`src/rtl/neuron_accumulator_pkg.sv`:
```
// rtl/neuron_accumulator_pkg.sv - shared types, defaults and saturation bounds
// Purpose: FSM state encoding, default data/accumulator widths and the
//          signed saturation bounds used by the neuron accumulator.
// Ports:   none (package).
package neuron_accumulator_pkg;

  localparam int DW_DEFAULT = 8;
  localparam int AW_DEFAULT = 20;

  typedef enum logic [1:0] {
    IDLE = 2'd0,
    ACC  = 2'd1,
    DONE = 2'd2
  } state_t;

  // Largest value representable in an aw-bit two's-complement word.
  function automatic longint sat_max(input int aw);
    return (64'sd1 <<< (aw - 1)) - 64'sd1;
  endfunction

  // Smallest value representable in an aw-bit two's-complement word.
  function automatic longint sat_min(input int aw);
    return -(64'sd1 <<< (aw - 1));
  endfunction

endpackage

```
`src/rtl/neuron_accumulator_sat_add.sv`:
```
// rtl/neuron_accumulator_sat_add.sv - AW-bit signed adder with clamp
// Purpose: adds two AW-bit signed values and clamps the result to the
//          representable range, flagging when a clamp happened.
// Ports:   a, b  - signed addends
//          sum   - clamped signed sum
//          ovf   - 1 when the true sum was out of range
module sat_add
  import neuron_accumulator_pkg::*;
#(
  parameter int AW = AW_DEFAULT
) (
  input  logic signed [AW-1:0] a,
  input  logic signed [AW-1:0] b,
  output logic signed [AW-1:0] sum,
  output logic                 ovf
);

  localparam logic signed [AW-1:0] HI = AW'(sat_max(AW));
  localparam logic signed [AW-1:0] LO = AW'(sat_min(AW));

  logic [AW:0] wide;

  always_comb begin
    wide = {a[AW-1], a} + {b[AW-1], b};
    sum  = wide[AW-1:0];
    ovf  = 1'b0;
    // The two top bits of the one-bit-wider sum disagree only when the
    // true result does not fit; the extra top bit gives the true sign.
    if (wide[AW] != wide[AW-1]) begin
      ovf = 1'b1;
      sum = wide[AW] ? LO : HI;
    end
  end

endmodule

```
`src/rtl/neuron_accumulator.sv`:
```
// rtl/neuron_accumulator.sv - pipelined multiply-accumulate neuron with ReLU
// Purpose: multiplies x_in*w_in each enabled cycle, accumulates N_TERMS
//          products per frame with saturation and reports the frame sum.
// Ports:   clk       - clock, rising edge
//          rst       - asynchronous reset, active low
//          sel       - 0 = load (start frame), 1 = accumulate
//          en        - x_in/w_in carry a valid term
//          x_in,w_in - signed activation and weight
//          acc_out   - signed running / final sum
//          relu_out  - max(acc_out, 0)
//          out_valid - one-cycle pulse when a frame sum is complete
//          busy      - frame in progress
//          ovf       - sticky saturation flag for the current frame
module neuron_accumulator
  import neuron_accumulator_pkg::*;
#(
  parameter int DW      = DW_DEFAULT,
  parameter int AW      = AW_DEFAULT,
  parameter int N_TERMS = 16
) (
  input  logic                 clk,
  input  logic                 rst,
  input  logic                 sel,
  input  logic                 en,
  input  logic signed [DW-1:0] x_in,
  input  logic signed [DW-1:0] w_in,
  output logic signed [AW-1:0] acc_out,
  output logic signed [AW-1:0] relu_out,
  output logic                 out_valid,
  output logic                 busy,
  output logic                 ovf
);

  localparam int PW = 2 * DW;
  localparam int CW = $clog2(N_TERMS + 1);
  localparam logic [CW-1:0] LAST = CW'(N_TERMS);

  logic signed [PW-1:0] prod;
  logic                 prod_v;
  logic                 prod_sel;

  state_t               state, state_d;
  logic [CW-1:0]        count, count_d;
  logic signed [AW-1:0] acc_d, relu_d, prod_ext, sum;
  logic                 ovf_d, sum_ovf;

  // Stage 1: register the product together with its control bits.
  always_ff @(posedge clk or negedge rst) begin
    if (!rst) begin
      prod     <= '0;
      prod_v   <= 1'b0;
      prod_sel <= 1'b0;
    end else begin
      prod     <= PW'(x_in) * PW'(w_in);
      prod_v   <= en;
      prod_sel <= sel;
    end
  end

  assign prod_ext = AW'(prod);

  sat_add #(.AW(AW)) u_sat_add (
    .a   (acc_out),
    .b   (prod_ext),
    .sum (sum),
    .ovf (sum_ovf)
  );

  // Stage 2: accumulate / load and frame sequencing.
  always_comb begin
    state_d = state;
    acc_d   = acc_out;
    count_d = count;
    ovf_d   = ovf;
    if (state == DONE) state_d = IDLE;
    if (prod_v) begin
      if (state == ACC && prod_sel) begin
        acc_d   = sum;
        count_d = count + 1'b1;
        ovf_d   = ovf | sum_ovf;
      end else begin
        // Any term outside ACC, or a sel=0 term inside it, opens a new frame.
        acc_d   = prod_ext;
        count_d = CW'(1);
        ovf_d   = 1'b0;
      end
      state_d = (count_d == LAST) ? DONE : ACC;
    end
    relu_d = acc_d[AW-1] ? '0 : acc_d;
  end

  always_ff @(posedge clk or negedge rst) begin
    if (!rst) begin
      state    <= IDLE;
      acc_out  <= '0;
      relu_out <= '0;
      count    <= '0;
      ovf      <= 1'b0;
    end else begin
      state    <= state_d;
      acc_out  <= acc_d;
      relu_out <= relu_d;
      count    <= count_d;
      ovf      <= ovf_d;
    end
  end

  assign out_valid = (state == DONE);
  assign busy      = (state == ACC);

endmodule
```
`config.mk`:
```
export PLATFORM = asap7
export DESIGN_NAME = neuron_accumulator
export DESIGN_NICKNAME = d
export VERILOG_FILES = /design/src/rtl/neuron_accumulator_pkg.sv /design/src/rtl/neuron_accumulator_sat_add.sv /design/src/rtl/neuron_accumulator.sv
export SDC_FILE = /design/constraint.sdc
export NUM_CORES = 1
export LEC_CHECK = 0
export BUFFER_PORTS_ARGS = -buffer_cell BUFx2_ASAP7_75t_R
export CAP_MARGIN = 10
export CORE_ASPECT_RATIO = 0.75
export CORE_MARGIN = 1
export CORE_UTILIZATION = 35
export CORNER = WC
export CTS_CLUSTER_SIZE = 12
export DETAILED_ROUTE_END_ITERATION = 10
export PLACE_DENSITY = 0.52
export SLEW_MARGIN = 20
export SYNTH_ARGS = -nofsm -noshare
export SYNTH_HDL_FRONTEND = slang
export SYNTH_SLANG_ARGS = --single-unit
```
`constraint.sdc`:
```
# times in ps, capacitances in fF
create_clock -name clk -period 1650 [get_ports clk]
set_input_delay 330 -clock clk [delete_from_list [all_inputs] [get_ports clk]]
set_output_delay 330 -clock clk [all_outputs]
set_load 5 [all_outputs]
```
==> results of run 1 <==
[state kept, by name (all words and copies together), names as in the netlist]
register,flops
acc_out,20
count,5
ovf,1
prod,16
prod_sel,1
prod_v,1
relu_out,19
state,2
[layout make-up]
cell class	count	area (um^2)
Inverter	129	5.64
Multi-Input combinational cell	479	59.5
Sequential cell	65	24.6
Tap cell	104	3.03
Timing Repair Buffer	65	4.75
Tie cell	66	2.89
Clock buffer	14	1.88
Fill cell	1390	161
Clock inverter	2	0.175
[how the worst min path moves through the flow]
stage               startpoint       end  depth (start not counted)  slack, ps
floorplan             state[0]  state[0]                          1         90
global placement      state[0]  state[0]                          1         98
detailed placement    state[0]  state[0]                          1         99
CTS                   state[0]  state[0]                          1         99
global route          state[0]  state[0]                          1        103
finish                state[0]  state[0]                          1         98
[logic make-up after synthesis]
family / after synthesis / share of synthesized area [%]
AO/OA/AOI/OAI: 136 / 17.9
XOR/XNOR: 72 / 12.4
adder cells (fa/ha/maj): 74 / 14.2
buffers and inverters: 172 / 9.70
flip-flops: 65 / 26.4
other: 2 / 0.0938
AND/OR/NAND/NOR: 197 / 19.3
[per-stage QoR]
step | total power [mW] | setup slack (ps) | hold slack, ps
finish | 0.384 | 433 | 98.4
global route | 0.401 | 384 | 103
CTS | 0.386 | 430 | 98.8
detailed placement | 0.356 | 332 | 99.2
global placement | 0.355 | 342 | 97.6
floorplan | 0.326 | 392 | 89.5
[layer usage]
metal  vias to the layer above  share of wire, %
M1                        2306                 -
M4                          34               6.8
M2                        3580                47
M7                           -                 0
M5                           0               1.6
M3                         237                44
M6                           0                 0
[layout by cell type (no fill, tap or decap), drive strengths merged, types with 2 or more instances in the layout]
cell / synthesis / routed
INV: 129 / 131
BUF: 43 / 79
AND2: 76 / 76
DFFASRHQN: 65 / 65
TIEHI: 1 / 65
XNOR2: 51 / 51
FA: 48 / 48
NAND2: 31 / 31
OA21: 29 / 29
MAJ: 26 / 26
AO21: 25 / 25
OR2: 22 / 22
XOR2: 21 / 21
NOR2: 18 / 18
OA211: 17 / 17
AND3: 16 / 16
OAI21: 15 / 15
OR3: 15 / 15
AOI21: 13 / 13
AND4: 8 / 8
OA22: 8 / 8
AOI22: 6 / 6
OA31: 6 / 6
NAND3: 4 / 4
OA221: 3 / 3
OR5: 3 / 3
AO32: 3 / 3
AOI211: 3 / 3
NOR3: 3 / 3
AO211: 2 / 2
AO22: 2 / 2
AO221: 2 / 2
[power breakdown]
part	internal [mW]	switching (mW)	total, mW
clock network	0.0172	0.0133	0.0306
registers	0.0599	0.0236	0.0837
logic	0.141	0.127	0.269
total	0.218	0.164	0.384
==> impl_metrics.yaml, run 1 <==
synthesis:
  synth_top_cell_by_area: "DFFASRHQNx1"
  synthTopCellsByArea: "DFFASRHQNx1 (26%), FAx1 (11%), XNOR2x2 (8.3%), AND2x2 (7.1%), INVx1 (6.1%)"
  yosys_warnings: 1
  ys_dominant_reg_cell: "DFFASRHQNx1"
  seq_area_frac_synth_pct: 26.4
  post_synthesis_instance_area_um2: 93.2
  yosys.cell_count.top_type: "INVx1"
  synth_top_area_share_pct: 26.4
  ys_async_sr_fraction_pct: 100
  ffs_latches_synth: 65
  yosysUniqueCellTypes: 40
  syn-instance-count: 718
  ys_top_cells_by_count: "INVx1 (129), AND2x2 (76), DFFASRHQNx1 (65), FAx1 (48), XNOR2x2 (48)"
  syn-mean-instance-area_um2: 0.130
global_routing:
  groute.layer.m3.usage_pct: 11.2
  m4_usage_pct: 1.72
  global_route.usage.total_pct: 6.47
  top_usage_layer: "M2"
  grt_overflow: 0
  grt_pass1_wl_mm: 2.84
  grt_max_degree: 38
  groute.layer.m2.usage_pct: 17.5
  grt_pass1_vias: 5589
worst_setup_path:
  worst-endpoint-arrival_ps: 1278
  worst_ep_required_ps: 1711
  worst_r2r_startpoint: "acc_out[7]"
  critical-path-slowest-cell: "FAx1"
  cp-startpoint: "x_in[7]"
  timing.setup.critical_path_class: "primary input to flip-flop"
  reg2regPathDepth: 15
  timing.reg2reg.setup_slack_ps: 588
  crit_fanout: 13
  path_buf_inv: 4
  cp_slowest_stage_delay_ps: 166
  cp.depth: 17
  regToRegEndpoint: "relu_out[18]"
  timing.critical_path.to_type: "flip-flop"
  end_point_of_the_critical_path: "prod[14]"
  cpLargestDelayFamily: "adder cells"
  crit_path_start_kind: "primary input"
  crit_path_cell_trace: "BUFx2, AND2x2, FAx1, INVx1, FAx1, INVx1, FAx1, INVx1, FAx1, OA22x2, OA221x2, OR2x2, MAJx2, MAJx2, MAJx2, MAJx2, XNOR2x2"
timing:
  rsz0062_at_grt: "false"
  post-route-min-period_ps: 1217
  worstMarginPinSlew_ps: 226
  timing.clock.skew_ps: 7.63
  fmaxAchievable_ghz: 0.822
  timing.final.max_slew_violations: 0
  finalHoldViolations: 0
  setup_tns_final_ps: 0
  setup_viol: 0
  worst_slew_margin_rel_pct: 29.3
  layout_worst_path_cycle_share_pct: 73.8
cells_and_area:
  nNetsFinal: 883
  postLayoutCoreUtil_pct: 38.8
  final_cell_count_no_fill: 924
  post_route_cells_drive_above_1_share_pct: 41.7
  diodes: 0
  design_area_um2: 102
  synthesis_to_layout_area_growth_pct: 9.91
place:
  detailed_place.area_um2: 100
  io_buffers: 61
  gpl.final_weighted_congestion: 0.542
  dp.cells: 908
  detailed_place_hpwl_mm: 1.36
drt:
  ant_nets: 0
  m4_length_um: 119
  final_wirelength_mm: 1.74
  avgViaCountPerCell: 6.66
  routedLengthm2_um: 825
  drt_pre_antenna_iters: 2
  dr.first_iter.drc_count: 152
  route.vias.total: 6157
  m3RoutedLength_um: 769
  drcViolationCount: 0
  route.detailed.wl_per_inst_um: 1.89
die:
  dieArea_um2: 336
  rows: 52
  fp.coreArea_um2: 264
  floorplan.initialDensity_pct: 35.3
  floorplan_die_width_um: 20.8
  pin_count: 63
  die_h_um: 16.1
clock_tree:
  cts.clk_slew.worst_paths_ps: 35
  worstSkewPairLatency_ps: 93
  clockBufferDepth: 2
  cts_max_level: 3
  clockRootBuffer: "BUFx4"
  cts.repair_timing.setup_buffer_count: 0
  cts-buffers-inserted: 9
  cts_hold_buf: 0
  ctsResizeCount: 0
  clock_sink_count: 65
  cts_tree: "done"
power_and_ir_drop:
  leakage_dissipation_nw: 922
  max-vdd-ir-drop_mv: 0.826
  power_density_mw_per_mm2: 3740
run_status:
  status: "finished, final reports clean"
min_path:
  hold_path.class: "flip-flop to flip-flop"
job:
  max_cap_violations: 0
Note: power is estimated with default switching activity, not from simulation.
==> run 2: changes to the inputs <==
clock period = 1270 ps   (was 1650 ps; I/O delays follow)
==> run 2 against run 1 <==
Cell count is 0.87% higher; register-to-register slack worse by 380 ps; clock skew is 0.21 ps higher; power is 29% higher; non-clock buffer count is 8 higher; critical path type unchanged; global-route usage hardly changed; sequential power is 29% higher; clock power is 9.2% higher.
==> impl_metrics.yaml, run 2 (synthesis gave the netlist of run 1 again) <==
worst_setup_path:
  critical-path-slowest-cell: "FAx1"
  critPathMostFrequentCell: "MAJx2"
  timing.setup.critical_path_class: "primary input to flip-flop"
  cpLargestDelayFamily: "adder cells"
  crit_path_cell_trace: "BUFx2, AND2x2, FAx1, INVx1, FAx1, INVx1, FAx1, INVx1, FAx1, AND2x2, MAJx2, OR2x2, MAJx2, MAJx2, MAJx2, MAJx2, XNOR2x2"
  worst_ep_required_ps: 1329
  cp_slowest_stage_delay_ps: 170
  path_buf_inv: 4
  worst-endpoint-arrival_ps: 1192
  crit_fanout: 11
  crit_path_start_kind: "primary input"
  timing.critical_path.to_type: "flip-flop"
cells_and_area:
  synthesis_to_layout_area_growth_pct: 10.1
  layout_common_cells: "INVx1 (129), AND2x2 (76), BUFx2 (72), DFFASRHQNx1 (65), TIEHIx1 (65)"
  final_cell_count_no_fill: 932
  max_flop_register: "acc_out"
  diodes: 0
  number_of_fill_cells: 1354
  multiInputGateArea_um2: 59.5
  layout_commonest_cell: "INVx1"
  max_reg_flops: 20
  biggestRegsByFlops: "acc_out: 20 flops, relu_out: 19 flops, prod: 16 flops"
  nNetsFinal: 891
  postLayoutCoreUtil_pct: 38.9
  area.sequential_um2: 24.6
  post_route_cells_drive_above_1_share_pct: 42.3
drt:
  ant_nets: 0
  avgViaCountPerCell: 6.47
  drt_pre_antenna_iters: 3
  route.detailed.wl_per_inst_um: 1.85
  drcViolationCount: 0
  final_wirelength_mm: 1.72
  route.vias.total: 6029
  dr.first_iter.drc_count: 126
die:
  rows: 52
  floorplan.initialDensity_pct: 35.3
  floorplan_die_width_um: 20.8
  fp.coreArea_um2: 264
  dieArea_um2: 336
  pin_count: 63
  die_h_um: 16.1
place:
  io_buffers: 61
  dp.cells: 916
  gpl.final_weighted_congestion: 0.548
  detailed_place_hpwl_mm: 1.38
power_and_ir_drop:
  power_density_mw_per_mm2: 4800
  power_mw: 0.493
  power.share.clock_pct: 6.8
  max-vdd-ir-drop_mv: 1.24
  cellInternalPower_mw: 0.278
  switching_share_pct: 43.4
  proportion_of_power_drawn_by_combinational_gates_pct: 71.3
  pwr-share-seq_pct: 22.0
  leakage_dissipation_nw: 921
  total_switching_power_mw: 0.214
run_status:
  status: "finished, final reports clean"
clock_tree:
  cts_hold_buf: 0
  worstSkewPairLatency_ps: 93
  cts_tree: "done"
  cts-buffers-inserted: 9
  clockBufferDepth: 2
  clock_sink_count: 65
  clockRootBuffer: "BUFx4"
  cts_max_level: 3
  ctsResizeCount: 0
  cts.clk_slew.worst_paths_ps: 35
  cts.repair_timing.setup_buffer_count: 0
global_routing:
  grt_overflow: 0
  global_route.usage.total_pct: 6.48
  grt_max_degree: 36
  grt_pass1_vias: 5520
  grt_pass1_wl_mm: 2.84
timing:
  finalHoldViolations: 0
  layout_worst_path_cycle_share_pct: 89.3
  post-route-min-period_ps: 1134
  rsz0062_at_grt: "false"
  setup_viol: 0
  fmaxAchievable_ghz: 0.882
  worst_slew_margin_rel_pct: 33.2
  worstMarginPinSlew_ps: 214
  timing.final.max_slew_violations: 0
  timing.clock.skew_ps: 7.84
  setup_tns_final_ps: 0
job:
  max_cap_violations: 0
min_path:
  hold_path.class: "flip-flop to flip-flop"
-- run 2: routing by layer --
metal  GRT usage [%]  up-vias  wire length (um)
M6                 0        0                 0
M5              1.72        0                33
M1                 -     2322                 -
M2              17.3     3472               812
M7                 0        -                 0
M4              1.37       32               107
M3              11.4      203               769
-- run 2: final cells by class --
type	count	share of cell area [%]
clock buffer	12	1.31
clock inverter	4	0.312
inverter	129	5.50
multi-input combinational	479	57.9
sequential	65	24.0
tap	104	2.95
tie	66	2.81
timing repair buffer	73	5.21
-- run 2: final timing paths --
kind | cells past startpoint | from | slack, ps | to
setup reg to reg | 16 | prod[7] | 211 | relu_out[12]
hold / removal | 1 | state[0] | 97 | state[0]
max in group asynchronous | 2 | rst | 906 | relu_out[7]
min in group asynchronous | 1 | rst | 173 | prod_sel
setup / recovery | 17 | w_in[2] | 136 | prod[14]
hold reg to reg | 1 | state[0] | 97 | state[0]
-- run 2: stage by stage --
stage / setup slack (ps) / hold slack (ps) / area, um^2
floorplan: 87.7 / 89.5 / 96.0
global placement: 43.6 / 97.0 / 101
detailed placement: 38.7 / 97.6 / 101
CTS: 139 / 97.3 / 103
global route: 104 / 103 / 103
finish: 136 / 97.3 / 103
-- run 2: worst register-to-register path, stage delays in order (launching register included) --
cell	delay, ps
DFFASRHQNx1	138
XNOR2x1	57
OR2x2	44
OR5x1	64
OA22x2	60
OA21x2	49
OR3x1	45
AO21x1	37
OAI21x1	18
FAx1	166
NOR2x1	75
AOI21x1	95
INVx1	47
OR5x1	77
AND3x1	27
OA21x2	27
AND2x2	31
-- run 2: power groups by stage --
stage                     Sequential [mW]  Combinational, mW  Clock [mW]
after detailed placement            0.110              0.354           0
after global routing                0.111              0.370      0.0360
final                               0.108              0.351      0.0334
after CTS                           0.108              0.354      0.0346
after global placement              0.110              0.354           0
after floorplan                    0.0956              0.328           0
==> run 3: changes to the inputs <==
PLACE_DENSITY = 0.53   (was 0.52)
SYNTH_HIERARCHICAL = 1   (was not set)
SYNTH_MINIMUM_KEEP_SIZE = 0   (was not set)
clock period = 1035 ps   (was 1270 ps; I/O delays follow)
==> run 3 against run 2 <==
Clock-buffer cell count decreased by 1; routed wire length increased by 7.4%; area after synthesis increased by 1.5%; sequential share of layout area decreased by 1.5 points; via count increased by 7.4%; critical path type unchanged; critical endpoint unchanged.
==> impl_metrics.yaml, run 3 <==
die:
  pin_count: 63
  dieArea_um2: 341
  floorplan_die_width_um: 21.0
  die_h_um: 16.2
  rows: 52
  fp.coreArea_um2: 266
  floorplan.initialDensity_pct: 35.5
drt:
  route.vias.total: 6477
  final_wirelength_mm: 1.85
  drcViolationCount: 0
  route.detailed.wl_per_inst_um: 1.82
  avgViaCountPerCell: 6.38
  dr.first_iter.drc_count: 178
  ant_nets: 0
  drt_pre_antenna_iters: 3
clock_tree:
  cts_hold_buf: 0
  clockRootBuffer: "BUFx4"
  cts_tree: "done"
  ctsResizeCount: 0
  clockBufferDepth: 2
  cts.clk_slew.worst_paths_ps: 35
  cts.repair_timing.setup_buffer_count: 0
  clock_sink_count: 65
  cts_max_level: 3
  cts-buffers-inserted: 9
  worstSkewPairLatency_ps: 93
run_status:
  status: "finished, final reports clean"
cells_and_area:
  postLayoutCoreUtil_pct: 41.2
  post_route_cells_drive_above_1_share_pct: 47.1
  synthesis_to_layout_area_growth_pct: 15.9
  max_flop_register: "acc_out"
  design_area_um2: 110
  layout_common_cells: "INVx1 (139), BUFx2 (111), AND2x2 (101), DFFASRHQNx1 (65), TIEHIx1 (65)"
  diodes: 0
  biggestRegsByFlops: "acc_out: 20 flops, relu_out: 19 flops, prod: 16 flops"
  layout_commonest_cell: "INVx1"
  max_reg_flops: 20
  nNetsFinal: 976
timing:
  rsz0062_at_grt: "false"
  fmaxAchievable_ghz: 1.01
  setup_viol: 0
  timing.final.max_slew_violations: 0
  timing.clock.skew_ps: 7.54
  finalHoldViolations: 0
  setup_slack_ps: 40.9
  worst_slew_margin_rel_pct: 36.4
  post-route-min-period_ps: 994
  worstMarginPinSlew_ps: 203
  layout_worst_path_cycle_share_pct: 96.1
  holdWs_ps: 102
worst_setup_path:
  cp_slowest_stage_delay_ps: 142
  cp-startpoint: "w_in[3]"
  crit_path_start_kind: "primary input"
  end_point_of_the_critical_path: "prod[14]"
  worst-endpoint-arrival_ps: 1055
  critical-path-slowest-cell: "FAx1"
  crit_path_cell_trace: "BUFx2, BUFx3, XNOR2x1, XNOR2x1, AND2x4, INVx3, FAx1, FAx1, INVx1, FAx1, AO21x1, OR3x1, OA211x2, MAJx2, MAJx2, XNOR2x1"
  timing.critical_path.to_type: "flip-flop"
  crit_fanout: 9
  worst_r2r_startpoint: "prod[4]"
  worst_ep_required_ps: 1095
  timing.reg2reg.setup_slack_ps: 99
  reg2regPathDepth: 14
  regToRegEndpoint: "relu_out[18]"
  timing.setup.critical_path_class: "primary input to flip-flop"
synthesis:
  yosys.cell_count.top_type: "INVx1"
  yosysUniqueCellTypes: 37
  syn-instance-count: 743
  synth_top_cell_by_area: "DFFASRHQNx1"
  synthTopCellsByArea: "DFFASRHQNx1 (26%), FAx1 (11%), AND2x2 (10%), XNOR2x2 (7.0%), XOR2x2 (6.6%)"
  post_synthesis_instance_area_um2: 94.6
  ys_top_cells_by_count: "INVx1 (139), AND2x2 (108), DFFASRHQNx1 (65), AO21x1 (50), FAx1 (49)"
  ys_dominant_reg_cell: "DFFASRHQNx1"
  yosys_warnings: 33
  seq_area_frac_synth_pct: 26.1
  synth_top_area_share_pct: 26.1
  ys_async_sr_fraction_pct: 100
  ffs_latches_synth: 65
  syn-mean-instance-area_um2: 0.127
place:
  detailedPlace.worstSlack_ps: -57.8
  detailed_place_hpwl_mm: 1.50
  detailed_place.area_um2: 108
  gpl.final_weighted_congestion: 0.548
  io_buffers: 61
global_routing:
  global_route.usage.total_pct: 6.68
  grt_max_degree: 39
  grt_pass1_wl_mm: 2.93
  grt_overflow: 0
  grt_pass1_vias: 5872
power_and_ir_drop:
  max-vdd-ir-drop_mv: 2.50
  power_density_mw_per_mm2: 6540
  leakage_dissipation_nw: 1040
  power_mw: 0.717
job:
  max_cap_violations: 0
min_path:
  hold_path.class: "flip-flop to flip-flop"
==> run 3: cell count changes after synthesis, sizes merged, moves of 6 or more <==
cell | previous run | this run
AND2 | 76 | 109
AO21 | 25 | 50
XOR2 | 21 | 39
OR2 | 22 | 10
AOI21 | 13 | 2
INV | 129 | 140
NAND2 | 31 | 42
AND3 | 16 | 8
NOR2 | 18 | 10
BUF | 43 | 36
OA21 | 29 | 22
OR3 | 15 | 8
AOI22 | 6 | 0
OA31 | 6 | 0
==> run 3: power breakdown <==
part           total (mW)  internal [mW]  switching (mW)  leakage [nW]
clock network      0.0441         0.0206          0.0235          30.4
logic               0.568          0.298           0.269           858
registers           0.105         0.0936          0.0114           152
==> run 3: metrics by stage <==
step | std cells | setup TNS, ps
global placement | 998 | -148
detailed placement | 998 | -167
finish | 1016 | 0
global route | 1016 | 0
CTS | 1014 | 0
floorplan | 807 | -8.13
==> run 3: area by class of cell <==
class,count,area (um^2)
tie,66,2.89
sequential,65,24.6
fill,1445,156
clock buffer,11,1.33
timing repair buffer,125,9.70
multi-input combinational,500,61.5
tap,104,3.03
clock inverter,5,0.437
inverter,140,6.15
==> run 3: how the worst min path moves through the flow <==
stage / from / end / slack, ps / depth (start not counted)
after floorplan: acc_out[11] / acc_out[11] / 98 / 2
after global placement: acc_out[11] / acc_out[11] / 101 / 2
after detailed placement: acc_out[11] / acc_out[11] / 103 / 2
after CTS: acc_out[11] / acc_out[11] / 103 / 2
after global routing: sel / prod_sel / 104 / 1
final: acc_out[11] / acc_out[11] / 102 / 2
==> run 3: routing by layer <==
metal | vias up | routed length, um | part of all wire [%] | track usage, %
M3 | 224 | 825 | 45 | 12.2
M6 | 0 | 0 | 0 | 0
M1 | 2477 | - | - | -
M7 | - | 0 | 0 | 0
M4 | 43 | 109 | 5.9 | 1.61
M5 | 0 | 35 | 1.9 | 1.15
M2 | 3733 | 879 | 48 | 17.8
==> run 3: cells by family after synthesis <==
family / share of synthesized area, %
compound gates: 16.4
xor+xnor: 14.5
fa+ha+maj: 14.9
buf+inv: 9.31
flops: 26.1
other cells: 0.0925
simple gates: 18.8
==> run 3: critical path: cells and delay by family <==
kind                       cells  cell delay, ps
adders and majority gates      5             415
xor gates and xnor gates       3              95
buffers and inverters          4             131
and+or+nand+nor                2              85
AOI/OAI and AO/OA              2             119
